`src/rtl/neuron4_input_loader.sv`:
```
// Groups a valid/ready sample stream into 4-lane frames for the neuron4 stage.
// A shadow frame fills while the held lanes are presented, then waits SETTLE cycles.
module neuron4_input_loader #(
  parameter int unsigned IW     = 16,
  parameter int unsigned SETTLE = 1,
  parameter int unsigned CW     = 16
) (
  input  logic                 clk,
  input  logic                 rst_n,
  input  logic                 s_valid,
  output logic                 s_ready,
  input  logic signed [IW-1:0] s_data,
  input  logic                 s_last,
  output logic signed [IW-1:0] in0,
  output logic signed [IW-1:0] in1,
  output logic signed [IW-1:0] in2,
  output logic signed [IW-1:0] in3,
  output logic                 frame_valid,
  input  logic                 frame_ready,
  output logic                 err_framing,
  output logic [CW-1:0]        frame_count
);

  localparam int unsigned CntW = (SETTLE > 0) ? $clog2(SETTLE + 1) : 1;

  typedef enum logic [1:0] {StIdle, StSettle, StPresent} state_e;

  state_e              state_q, state_d;
  logic [CntW-1:0]     cnt_q, cnt_d;
  logic [IW-1:0]       shadow_q [4];
  logic [IW-1:0]       shadow_d [4];
  logic [IW-1:0]       lane_q [4];
  logic [IW-1:0]       lane_d [4];
  logic [1:0]          idx_q, idx_d;
  logic                full_q, full_d;
  logic                err_q, err_d;
  logic [CW-1:0]       fcnt_q, fcnt_d;
  logic                load;
  logic                fire;
  logic                accept;

  // State register
  always_ff @(posedge clk or negedge rst_n) begin
    if (!rst_n) begin
      state_q <= StIdle;
      cnt_q   <= '0;
    end else begin
      state_q <= state_d;
      cnt_q   <= cnt_d;
    end
  end

  // Next-state logic; load moves the shadow frame into the lanes
  always_comb begin
    state_d = state_q;
    cnt_d   = cnt_q;
    load    = 1'b0;
    fire    = 1'b0;
    unique case (state_q)
      StIdle: begin
        if (full_q) begin
          load = 1'b1;
          if (SETTLE > 0) begin
            state_d = StSettle;
            cnt_d   = CntW'(SETTLE);
          end else begin
            state_d = StPresent;
          end
        end
      end
      StSettle: begin
        if (cnt_q == CntW'(1)) begin
          state_d = StPresent;
        end else begin
          cnt_d = cnt_q - 1'b1;
        end
      end
      StPresent: begin
        if (frame_ready) begin
          fire = 1'b1;
          if (full_q) begin
            load = 1'b1;
            if (SETTLE > 0) begin
              state_d = StSettle;
              cnt_d   = CntW'(SETTLE);
            end else begin
              state_d = StPresent;
            end
          end else begin
            state_d = StIdle;
          end
        end
      end
      default: state_d = StIdle;
    endcase
  end

  // Output decode
  always_comb begin
    frame_valid = (state_q == StPresent);
  end

  assign s_ready = !full_q;
  assign accept  = s_valid && !full_q;

  // Fill side; load and accept are mutually exclusive since both depend on full_q
  always_comb begin
    shadow_d = shadow_q;
    idx_d    = idx_q;
    full_d   = full_q;
    err_d    = 1'b0;
    if (load) begin
      full_d = 1'b0;
    end
    if (accept) begin
      shadow_d[idx_q] = s_data;
      if (idx_q == 2'd3) begin
        full_d = 1'b1;
        idx_d  = 2'd0;
        err_d  = !s_last;
      end else if (s_last) begin
        idx_d = 2'd0;
        err_d = 1'b1;
      end else begin
        idx_d = idx_q + 2'd1;
      end
    end
  end

  always_comb begin
    lane_d = lane_q;
    if (load) begin
      lane_d = shadow_q;
    end
    fcnt_d = fire ? fcnt_q + 1'b1 : fcnt_q;
  end

  always_ff @(posedge clk or negedge rst_n) begin
    if (!rst_n) begin
      shadow_q <= '{default: '0};
      lane_q   <= '{default: '0};
      idx_q    <= 2'd0;
      full_q   <= 1'b0;
      err_q    <= 1'b0;
      fcnt_q   <= '0;
    end else begin
      shadow_q <= shadow_d;
      lane_q   <= lane_d;
      idx_q    <= idx_d;
      full_q   <= full_d;
      err_q    <= err_d;
      fcnt_q   <= fcnt_d;
    end
  end

  assign in0         = lane_q[0];
  assign in1         = lane_q[1];
  assign in2         = lane_q[2];
  assign in3         = lane_q[3];
  assign err_framing = err_q;
  assign frame_count = fcnt_q;

endmodule

```
`config.mk`:
```
export PLATFORM = asap7
export DESIGN_NAME = neuron4_input_loader
export DESIGN_NICKNAME = d
export VERILOG_FILES = /design/src/rtl/neuron4_input_loader.sv
export SDC_FILE = /design/constraint.sdc
export NUM_CORES = 1
export LEC_CHECK = 0
export BUFFER_PORTS_ARGS = -buffer_cell BUFx4_ASAP7_75t_R
export CAP_MARGIN = 5
export CORE_MARGIN = 2
export CORE_UTILIZATION = 58
export CORNER = TC
export DETAILED_ROUTE_END_ITERATION = 10
export PLACE_DENSITY = 0.9
export SETUP_SLACK_MARGIN = 10.0
export SYNTH_ARGS = -nofsm -noshare
export SYNTH_HDL_FRONTEND = slang
export SYNTH_SLANG_ARGS = --single-unit
```
`constraint.sdc`:
```
# times in ps, capacitances in fF
create_clock -name clk -period 390 [get_ports clk]
set_clock_uncertainty 15 [all_clocks]
set_input_delay 0 -clock clk [delete_from_list [all_inputs] [get_ports clk]]
set_output_delay 0 -clock clk [all_outputs]
set_load 2 [all_outputs]
```
# Word level (Yosys, flattened, before mapping)
# Cells that the tools add are included.
[totals]
ff_bits = 151
input_bits = 21
output_inout_bits = 83
wordCells = 59
[op_classes]
n_addsub = 3
order_cmp = 2
eq_ne = 6
n_mux = 25
n_bitwise = 1
reduce_logical = 8
[ops]
columns = ["cell", "n"]
rows = [
  ["64-bit bitwise mux", 1],
  ["16-bit demux with 2-bit select", 1],
  ["16-bit by 1-bit adder with 16-bit output, second input constant", 1],
  ["16-bit two-way mux", 1],
  ["1-bit two-way mux", 14],
  ["2-bit two-way mux", 5],
  ["2-bit one-hot mux with 3 select lines", 1],
  ["2-bit equality test, second input constant", 2],
  ["2-bit inequality test, second input constant", 2],
  ["3-bit >= comparator, second input constant", 1],
  ["3-bit by 1-bit less-than comparator with 1-bit output, second input constant", 1],
  ["2-bit NOT with 3-bit output", 1],
  ["1-bit one-hot mux with 3 select lines", 1],
  ["3-bit AND reduction", 1],
  ["3-bit nonzero test", 1],
  ["2-bit by 1-bit adder with 2-bit output, second input constant", 1],
  ["2-bit by 1-bit equality test with 1-bit output, second input constant", 1],
  ["1-bit logical AND", 2],
  ["1-bit logical NOT", 2],
  ["2-bit logical NOT", 1],
  ["2-bit by 1-bit inequality test with 1-bit output, second input constant", 1],
  ["1-bit one-hot mux with 2 select lines", 1],
  ["2-bit AND reduction", 1],
  ["1-bit subtractor, second input constant", 1],
]

# Depth between registers and ports, before layout
# Gate-level depths: netlist of the first run.
[logic_depth]
ltp_word = 6
depth_mapped = 8
mapped_depth_nobuf = 4

# Worst setup path after synthesis of the first run
# OpenSTA, ideal clock, no wires.
[synth_path]
path_kind = "register to register"
start = "register full_q"
end = "register lane_q, in the netlist in0[0]"
setup_time_ps = 18.8
arrival_time_ps = 248.5
required_time_ps = 356.2
setup_slack_ps = 107.7
stages_incl_launch_ff = 9
path_buffers = 4
period_less_slack_ps = 282.3
cell_sequence = "DFFASRHQNx1 > BUFx3 > INVx1 > OA211x2 > BUFx2 > BUFx6f > BUFx4f > NAND2x1 > OA21x2"
[synth_via]
elab_chain_cells = 3
[synth_lines]
columns = ["item", "line_no", "source"]
rows = [
  ["from (decl)", "35", "logic full_q, full_d;"],
  ["from (signal assigned)", "150", "full_q <= full_d;"],
  ["1-bit two-way mux (*)", "61, 81", ""],
  ["1-bit two-way mux", "79", "if (frame_ready) begin"],
  ["1-bit one-hot mux with 2 select lines (*)", "59", "unique case (state_q)"],
  ["to (signal assigned)", "148", "lane_q <= lane_d;"],
  ["to (decl)", "32", "logic [IW-1:0] lane_q [4];"],
]
# Every way passes the cells marked *; elsewhere a longest branch is shown, timed or not.
# A chain may end at the register's enable or synchronous reset.

# Worst setup path after layout of the first run
[layout_path]
start = "register full_q"
end = "register lane_q, in the netlist in1[12]"
# The elaborated chain is that of the path after synthesis.

==> impl_results.md, run 1 <==
* GRT Util Overall at 9.51%
* Vias in the first global route at 6334
* Syn avg cell area at 0.160 µm²
* Leakage at 83.7 nW
* DP Worst Slack at 86.6 ps
* Wl on M2 at 629 µm
* Peak VDD IR at 5780 µV
* GP Congestion at 0.578
* Vias per inst at 6.46
* Critical Path Fanout Max at 52
* Fmax at 3090 MHz
* Global-route wire length before repair at 3410 µm
* CTS root buffer: BUFx4
* Synth top area cells: DFFASRHQNx1 (61%), OA21x2 (7.2%), NOR2x1 (6.2%)
* WL/cell at 2.08 µm
* Share of cells above drive strength 1 at 34.9%
* P_sw at 788 µW
* Synth cell types at 26
* # DRC at 0
* Core ar. at 157 µm²
* Die height at 16.7 µm
* Power density over the cells at 18800 nW/µm²
* Final setup vio count at 0
* Hpwl dp at 1380 µm
* Reg power frac at 39.8%
* Layout area overhead at 32.5%
* Fin Setup TNS at 0 ps
* Largest net degree at the start of global routing at 63
* RSZ-0062 raised after global routing: false
* CP endpoint kind: register
* H-tree depth at 4
* Final layout net count at 959
* Type of the worst min-delay path: primary input to asynchronous set/reset pin
* I/O pin total at 104
* Synth top cells by count: DFFASRHQNx1 (151), INVx1 (90), NOR2x1 (67), OA21x2 (66), NAND2x1 (65)
* Clock tree from TritonCTS: done
* Slew @ Worst Pin at 270 ps
* Die extent in x at 16.7 µm
* Switching Fraction at 33.6%
* Clock-pin slew on the worst setup and hold paths at 15 ps
* Status: finished, final reports clean
* DRT antenna net count at 0
* Fin. Hold Viols at 0
* Register bit total from synthesis at 151
* # rows at 46
* Max-slew headroom at 15.6%
* Port Buffers at 103
* Min Tclk post-route at 324 ps
* Highest metal used: M6
* Share of the synthesized area in the top cell type at 60.9%
* CP arrival at 372 ps
* Cell Int Power at 1.56 mW
* Min Hold Slack at 3.09 ps
* Skew-Pair Late Insertion Delay at 83 ps
* Clock share of power at 17.2%
* Yosys Warn Count at 1
* Clock buffer depth at 2
* Initial DRC count at 264
* Critical Path Source Type: register
* M4 wire len at 343 µm
* Inserted Clock Buffers at 17
* Yosys top cell by area: DFFASRHQNx1
* Synth Instances at 587
* Max Cap Viol at 0
* Fill cell count at 588
* Cell area after synthesis at 93.9 µm²
* WL M3 at 1100 µm
* Clk sinks at 151
* WS Path Type: register to register
* Grt ovf at 0
* Die ar. at 280 µm²
* Drt first pass iters at 4
* Comb power frac at 42.9%
* Ys flop type: DFFASRHQNx1
* Pins over their slew limit at 0
* Diodes inserted at 0
* Initial core utilization at 59.9%
* Via count at 6735
* WL final at 2160 µm
* Count leader, synth: DFFASRHQNx1
* Register area share after synthesis at 60.9%
* Fin crit share at 83.1%
* Post-synth ARST share at 100%
* Req. time, crit path at 438 ps
* Final worst slack at 66.1 ps
## worst max-delay path, cell delays in order (launching register included)
cell         delay (ps)
DFFASRHQNx1          87
INVx1                20
OA211x2              68
BUFx10               51
NAND2x1              23
OA21x2               24
## registers in the layout, indices dropped and copies added (netlist names)
signal and flops:
idx_q 2, cnt_q 1, frame_count 16, shadow_q 64
full_q 1, state_q 2, in3 16, err_framing 1
in1 16, in0 16, in2 16
## placed cells by master, fill, tap and decap left out, drive strengths merged, types with 3 or more instances in the layout
cell type  synthesis  layout
NAND2             65      65
AND2               4       4
TIEHI              1     151
AND4               3       3
INV               90      96
BUF               31     238
XNOR2             16      16
OR5                3       3
NOR2              67      67
OR4                7       7
DFFASRHQN        151     151
AO21              64      64
OR3               10      10
OA21              66      66
## area by class of cell
class / count / area (µm²) / area share, %
Tap cell: 92 / 2.68 / 2.16
Inverter: 90 / 3.94 / 3.16
Tie cell: 151 / 6.60 / 5.31
Clock buffer: 25 / 4.42 / 3.55
Clock inverter: 6 / 0.481 / 0.387
Sequential cell: 151 / 57.2 / 46.0
Multi-Input combinational cell: 314 / 30.1 / 24.2
Timing Repair Buffer: 213 / 19.0 / 15.2
## stage by stage
stage / power [mW] / util, % / instances / cell area (µm²)
after global placement: 1.86 / 71.5 / 910 / 112
after detailed placement: 1.88 / 71.5 / 910 / 112
final: 2.34 / 79.3 / 1042 / 124
after global routing: 2.41 / 79.3 / 1042 / 124
after floorplan: 1.61 / - / 737 / 101
after CTS: 2.33 / 79.3 / 1042 / 124
## cells by family after synthesis
| logic type | after synthesis | share of synthesized area (%) |
|---|---|---|
| AO/OA/AOI/OAI | 136 | 13.9 |
| XOR/XNOR | 16 | 2.78 |
| buffers and inverters | 121 | 6.95 |
| flip-flops | 151 | 60.9 |
| other | 1 | 0.0466 |
| AND/OR/NAND/NOR | 162 | 15.4 |
## worst paths after layout
check	startpoint	end	slack [ps]	cells after the start
max in group asynchronous	rst_n	shadow_q[55]	275	5
worst min-delay path	rst_n	full_q	3	6
worst max register to register	full_q	in1[12]	66	5
worst min register to register	frame_count[15]	frame_count[15]	52	2
min in group clk	s_data[15]	shadow_q[63]	6	6
worst max-delay path	full_q	in1[12]	66	5
## power groups by stage
| stage | clock (mW) | combinational, mW | sequential [mW] |
|---|---|---|---|
| floorplan | 0 | 0.697 | 0.913 |
| global placement | 0 | 0.925 | 0.933 |
| detailed placement | 0 | 0.943 | 0.938 |
| CTS | 0.404 | 0.999 | 0.930 |
| global route | 0.419 | 1.05 | 0.945 |
| finish | 0.404 | 1.01 | 0.934 |
## what timing repair did
action                                  CTS  global route
setup buffers                             0             0
hold buffers                            101             0
hold endpoints to repair                137             0
endpoints found under the setup margin    0             0
resized for setup                         0             0
## per-layer routing
layer / vias up / GRT usage (%)
M4: 85 / 4.01
M5: 2 / 3.10
M2: 3634 / 20.1
M6: 0 / 0
M1: 2378 / -
M3: 636 / 19.4
M7: - / 0
(Power assumes the default switching activity.)
==> run 2: changes to the inputs <==
ABC_AREA = 1   (was not set)
clock period = 325 ps   (was 390 ps; I/O delays follow)
==> impl_results.md, run 2 <==
* Inserted Clock Buffers at 17 (unchanged)
* Wl on M2 at 627 µm (was 629 µm)
* Cell mode on critical path: NAND2x2
* Post-synth ARST share at 100% (unchanged)
* Post-CTS setup buffers at 0 (unchanged)
* Clock tree from TritonCTS: done (unchanged)
* Register area share after synthesis at 58.8% (was 60.9%)
* Fin Setup TNS at 0 ps (unchanged)
* Synth top area cells: DFFASRHQNx1 (59%), NOR2x1 (9.0%), AO21x1 (7.6%) (was DFFASRHQNx1 (61%), OA21x2 (7.2%), NOR2x1 (6.2%))
* Synth cell types at 27 (was 26)
* Fmax at 3500 MHz (was 3090 MHz)
* Initial core utilization at 59.7% (was 59.9%)
* Final setup vio count at 0 (unchanged)
* M4 wire len at 278 µm (was 343 µm)
* Fin crit share at 87.9% (was 83.1%)
* Diodes inserted at 0 (unchanged)
* Hpwl dp at 1340 µm (was 1380 µm)
* Die height at 17.0 µm (was 16.7 µm)
* Synth Instances at 608 (was 587)
* Slowest stage delay, CP at 79 ps (was 87 ps)
* Clk sinks at 151 (unchanged)
* Dpl cell area at 115 µm² (was 112 µm²)
* Critical Path Fanout Max at 14 (was 52)
* Grt ovf at 0 (unchanged)
* Crit-path slowest cell: DFFASRHQNx1 (unchanged)
* Core ar. at 163 µm² (was 157 µm²)
* # DRC at 0 (unchanged)
* Drt first pass iters at 4 (unchanged)
* Power density over the cells at 21900 nW/µm² (was 18800 nW/µm²)
* Most frequent cells in the layout: DFFASRHQNx1 (151), TIEHIx1 (151), BUFx4 (104), BUFx2 (101), NOR2x1 (100) (was DFFASRHQNx1 (151), TIEHIx1 (151), BUFx2 (105), BUFx4 (104), INVx1 (90))
* Final Util at 78.1% (was 79.3%)
* Synth top cells by count: DFFASRHQNx1 (151), NOR2x1 (100), INVx1 (91), AO21x1 (85), NAND2x1 (63) (was DFFASRHQNx1 (151), INVx1 (90), NOR2x1 (67), OA21x2 (66), NAND2x1 (65))
* Initial DRC count at 239 (was 264)
* M3 Use GR at 19.1% (was 19.4%)
* H-tree depth at 4 (unchanged)
* Share of the synthesized area in the top cell type at 58.8% (was 60.9%)
* Yosys top cell by area: DFFASRHQNx1 (unchanged)
* Port Buffers at 103 (unchanged)
* GP Congestion at 0.573 (was 0.578)
* Max-slew headroom at 52.5% (was 15.6%)
* Min Tclk post-route at 286 ps (was 324 ps)
* Max FFs per register at 64 (unchanged)
* Fin. Hold Viols at 0 (unchanged)
* Slew @ Worst Pin at 152 ps (was 270 ps)
* Setup crit start: full_q (unchanged)
* Leakage at 88.2 nW (was 83.7 nW)
* Worst r2r src: full_q (unchanged)
* Final worst slack at 39.2 ps (was 66.1 ps)
* Count leader, synth: DFFASRHQNx1 (unchanged)
* Clock-pin slew on the worst setup and hold paths at 14 ps (was 15 ps)
* Register bit total from synthesis at 151 (unchanged)
* WS Path Type: register to register (unchanged)
* Global-route wire length before repair at 3280 µm (was 3410 µm)
* Post-cts sizing count at 0 (unchanged)
* GRT Util Overall at 9.11% (was 9.51%)
* Largest register by flop count: shadow_q (unchanged)
* Final layout net count at 984 (was 959)
* Vias per inst at 6.19 (was 6.46)
* # rows at 47 (was 46)
* CP endpoint kind: register (unchanged)
* Worst Hold Launch: s_last
* M2 Track Usage GR at 18.6% (was 20.1%)
* Peak VDD IR at 7560 µV (was 5780 µV)
* Layout area overhead at 30.9% (was 32.5%)
* Ys flop type: DFFASRHQNx1 (unchanged)
* Design area at 127 µm² (was 124 µm²)
* Share of cells above drive strength 1 at 33.1% (was 34.9%)
* Req. time, crit path at 373 ps (was 438 ps)
* DRT antenna net count at 0 (unchanged)
* Largest net degree at the start of global routing at 79 (was 63)
* Skew-Pair Late Insertion Delay at 83 ps (about the same)
* Die ar. at 287 µm² (was 280 µm²)
* M4 GRT Util at 3.62% (was 4.01%)
* Max Cap Viol at 0 (unchanged)
* Via count at 6613 (was 6735)
* Global routing's busiest layer: M3 (was M2)
* Syn avg cell area at 0.160 µm² (about the same)
* CTS root buffer: BUFx4 (unchanged)
* DP Worst Slack at 49.0 ps (was 86.6 ps)
* WL/cell at 1.97 µm (was 2.08 µm)
* Die extent in x at 17.0 µm (was 16.7 µm)
* I/O pin total at 104 (unchanged)
* Cell chain of the critical path: NAND2x2 -> NOR2x1 -> NAND2x2 -> BUFx3 -> OA21x2 (was INVx1 -> OA211x2 -> BUFx10 -> NAND2x1 -> OA21x2)
* WL M3 at 1100 µm (about the same)
* RSZ-0062 raised after global routing: false (unchanged)
* Cell area after synthesis at 97.3 µm² (was 93.9 µm²)
* WL final at 2110 µm (was 2160 µm)
* Vias in the first global route at 6028 (was 6334)
* Pins over their slew limit at 0 (unchanged)
* Critical Path Source Type: register (unchanged)
* Yosys Warn Count at 1 (unchanged)
* CP arrival at 334 ps (was 372 ps)
* Status: finished, final reports clean (unchanged)
* Type of the worst min-delay path: primary input to register (was primary input to asynchronous set/reset pin)
* Clock buffer depth at 2 (unchanged)
-- run 2: cell families (layout without fill, tap and decap cells) --
logic type	Yosys count	count (layout)	synth area share, %
AO/OA/AOI/OAI	138	138	13.4
other	1	151	0.0450
AND/OR/NAND/NOR	186	186	18.0
flip-flops	151	151	58.8
XOR/XNOR	12	12	1.98
buffers and inverters	120	336	7.79
-- run 2: routing by layer --
metal / vias up / share of wire [%]
M7: - / 0
M6: 0 / 0.048
M5: 2 / 4.7
M4: 94 / 13
M3: 543 / 52
M2: 3551 / 30
M1: 2423 / -
-- run 2: per-stage QoR --
step | hold slack, ps | cells | power [mW]
floorplan | -36.2 | 758 | 1.93
global placement | 2.73 | 938 | 2.20
detailed placement | 2.81 | 938 | 2.22
CTS | 3.09 | 1068 | 2.78
global route | 5.45 | 1068 | 2.88
finish | 6.71 | 1068 | 2.79
-- run 2: layout make-up --
class	count	area [µm²]
tap	94	2.74
timing repair buffer	212	19.0
clock buffer	25	4.75
multi-input combinational	336	32.4
inverter	94	4.16
clock inverter	5	0.408
sequential	151	57.2
tie	151	6.60
fill	650	35.8
-- run 2: critical path, delay by kind of cell, from the launching register on --
kind	cells	cell delay (ps)
and+or+nand+nor	3	99
AOI/OAI and AO/OA	1	29
DFF	1	79
buffers and inverters	1	42
-- run 2: worst paths after layout --
path,end,slack (ps),cells after the start
setup / recovery,shadow_q[33],39,5
min in group asynchronous,shadow_q[55],9,6
max in group asynchronous,in3[1],147,7
hold reg to reg,frame_count[2],52,1
setup reg to reg,shadow_q[33],39,5
hold / removal,err_framing,7,7
-- run 2: power by group --
| part | switching, mW | internal (mW) | leakage [nW] | total, mW |
|---|---|---|---|---|
| clock network | 0.205 | 0.303 | 7.44 | 0.509 |
| logic | 0.568 | 0.618 | 53.4 | 1.19 |
| registers | 0.170 | 0.929 | 27.3 | 1.10 |
-- run 2: timing repair --
action | 4_1_cts | 5_1_grt
endpoints found under the setup margin | 0 | 0
hold buffers | 100 | 0
endpoints found under the hold margin | 236 | 0
==> run 3: changes to the inputs <==
PLACE_DENSITY = 0.82   (was 0.9)
RECOVER_POWER = 100   (was not set)
==> impl_results.md, run 3 (synthesis results as in run 2) <==
* Die extent in x at 17.0 µm (unchanged)
* Fill cell count at 730 (was 650)
* Initial core utilization at 59.7% (unchanged)
* H-tree depth at 4 (unchanged)
* I/O pin total at 104 (unchanged)
* Final layout net count at 980 (was 984)
* Switching Fraction at 33.2% (was 33.8%)
* Slowest stage delay, CP at 73 ps (was 79 ps)
* Slew @ Worst Pin at 255 ps (was 152 ps)
* CTS root buffer: BUFx4 (unchanged)
* Via count at 6540 (was 6613)
* GP Congestion at 0.569 (was 0.573)
* Cell chain of the critical path: INVx1 -> NAND2x1 -> NOR2x2 -> NOR2x1 -> AO21x1 -> BUFx2 (was NAND2x2 -> NOR2x1 -> NAND2x2 -> BUFx3 -> OA21x2)
* Drt first pass iters at 4 (unchanged)
* Largest net degree at the start of global routing at 131 (was 79)
* DRT antenna net count at 0 (unchanged)
* Vias per inst at 6.14 (was 6.19)
* Most frequent cells in the layout: DFFASRHQNx1 (151), TIEHIx1 (151), BUFx2 (107), BUFx4 (104), NOR2x1 (102) (was DFFASRHQNx1 (151), TIEHIx1 (151), BUFx4 (104), BUFx2 (101), NOR2x1 (100))
* Clock buffer depth at 2 (unchanged)
* Inserted Clock Buffers at 17 (unchanged)
* Pins over their slew limit at 0 (unchanged)
* Comb power frac at 42.1% (was 42.4%)
* Max Cap Viol at 0 (unchanged)
* WL/cell at 1.94 µm (was 1.97 µm)
* Die height at 17.0 µm (unchanged)
* CTS Hold Bufs at 99 (was 100)
* WL final at 2070 µm (was 2110 µm)
* Layout area overhead at 30.2% (was 30.9%)
* Clk sinks at 151 (unchanged)
* Global-route wire length before repair at 3270 µm (was 3280 µm)
* Initial DRC count at 221 (was 239)
* DP Cell Count at 935 (was 938)
* # DRC at 0 (unchanged)
* CP endpoint: shadow_q[12] (was shadow_q[33])
* Post-CTS setup buffers at 0 (unchanged)
* Clock tree from TritonCTS: done (unchanged)
* Vias in the first global route at 6104 (was 6028)
* Fin crit share at 94.0% (was 87.9%)
* Reg power frac at 39.3% (was 39.4%)
* M4 wire len at 296 µm (was 278 µm)
* Setup crit start: idx_q[1] (was full_q)
* Final Non-Filler Cells at 1066 (was 1068)
* # rows at 47 (unchanged)
* Leakage at 87.2 nW (was 88.2 nW)
* Post-cts sizing count at 0 (unchanged)
* Req. time, crit path at 386 ps (was 373 ps)
* Status: finished, final reports clean (unchanged)
* FF-to-FF setup slack at 20 ps (was 39 ps)
* Grt ovf at 0 (unchanged)
* Area of the multi-input gates at 32.0 µm² (was 32.4 µm²)
* Hpwl dp at 1370 µm (was 1340 µm)
* Worst path depth at 6 (was 5)
* Cell Int Power at 1.86 mW (was 1.85 mW)
* Fmax at 3270 MHz (was 3500 MHz)
* Min Tclk post-route at 305 ps (was 286 ps)
* P_sw at 924 µW (was 943 µW)
* Clock share of power at 18.6% (was 18.2%)
* Core ar. at 163 µm² (unchanged)
* Register area at 57.2 µm² (unchanged)
* Crit-path slowest cell: DFFASRHQNx1 (unchanged)
* Wl on M2 at 627 µm (unchanged)
* Max-slew headroom at 20.4% (was 52.5%)
* Type of the worst min-delay path: primary input to register (unchanged)
* Fin. Hold Viols at 0 (unchanged)
* RSZ-0062 raised after global routing: false (unchanged)
* Reg2Reg Depth at 6 (was 5)
* GRT Util Overall at 8.97% (was 9.11%)
* Peak VDD IR at 7940 µV (was 7560 µV)
* Buf/Inv on CP at 2 (was 1)
* Largest register by flop count: shadow_q (unchanged)
* WS Path Type: register to register (unchanged)
* WL M3 at 1080 µm (was 1100 µm)
* Diodes inserted at 0 (unchanged)
* Worst r2r src: idx_q[1] (was full_q)
* Critical Path Fanout Max at 33 (was 14)
* Share of cells above drive strength 1 at 32.2% (was 33.1%)
* Fin Setup TNS at 0 ps (unchanged)
* Final setup vio count at 0 (unchanged)
* Max FFs per register at 64 (unchanged)
* Die ar. at 287 µm² (unchanged)
* CP arrival at 366 ps (was 334 ps)
* CP endpoint kind: register (unchanged)
* Port Buffers at 103 (unchanged)
* Skew-Pair Late Insertion Delay at 83 ps (about the same)
* Clock-pin slew on the worst setup and hold paths at 15 ps (was 14 ps)
* Power density over the cells at 22000 nW/µm² (was 21900 nW/µm²)
* Critical Path Source Type: register (unchanged)
* Crit path max-delay family: simple AND/OR/NAND/NOR gates (unchanged)
* Worst r2r dst: shadow_q[12] (was shadow_q[33])
==> run 3: cell types whose count changed in the layout (fill, tap and decap cells not counted), sizes merged <==
cell  change
BUF       -1
INV       -1
==> run 3: power groups by stage <==
stage	logic (mW)	registers, mW	clock network [mW]
6_report	1.17	1.09	0.518
3_5_place_dp	1.12	1.10	0
4_1_cts	1.18	1.09	0.521
5_1_grt	1.23	1.11	0.538
3_3_place_gp	1.10	1.10	0
2_1_floorplan	0.845	1.08	0
==> run 3: routing by layer <==
layer  track usage [%]  share of wire (%)  vias to the layer above
M7                   0                  0                        -
M6                   0                  0                        0
M5                2.42                3.4                        0
M4                3.88                 14                       82
M3                18.7                 52                      470
M2                18.9                 30                     3571
M1                   -                  -                     2417
==> run 3: area by class of cell <==
type / instances / share of cell area (%)
Multi-Input combinational cell: 336 / 25.3
Sequential cell: 151 / 45.2
Timing Repair Buffer: 208 / 14.7
Tap cell: 94 / 2.16
Clock buffer: 28 / 3.97
Clock inverter: 4 / 0.253
Inverter: 94 / 3.27
Tie cell: 151 / 5.21
==> run 3: worst min path at each step <==
stage / startpoint / depth (start not counted) / to
2_1_floorplan: rst_n / 0 / cnt_q
3_3_place_gp: rst_n / 1 / frame_count[10]
3_5_place_dp: rst_n / 1 / frame_count[14]
4_1_cts: s_valid / 6 / idx_q[1]
5_1_grt: s_data[15] / 6 / shadow_q[47]
6_report: s_data[15] / 6 / shadow_q[47]
==> run 3: worst reg2reg max path, stage by stage, from the launching register on <==
cell         delay, ps
DFFASRHQNx1         73
INVx1               28
NAND2x1             24
NOR2x2              72
NOR2x1              38
AO21x1              28
BUFx2               20
==> run 3: through the flow <==
step                      power (mW)  cell area (µm²)  util [%]  worst slack, ps  hold WS, ps
after floorplan                 1.93              104         -             72.4        -36.2
after CTS                       2.80              127      78.1             33.2         2.03
final                           2.78              127      77.7             19.6         9.25
after global routing            2.88              127      77.7             10.3         5.88
after detailed placement        2.22              115      70.4             48.6         12.2
after global placement          2.20              115      70.4             54.2         12.4
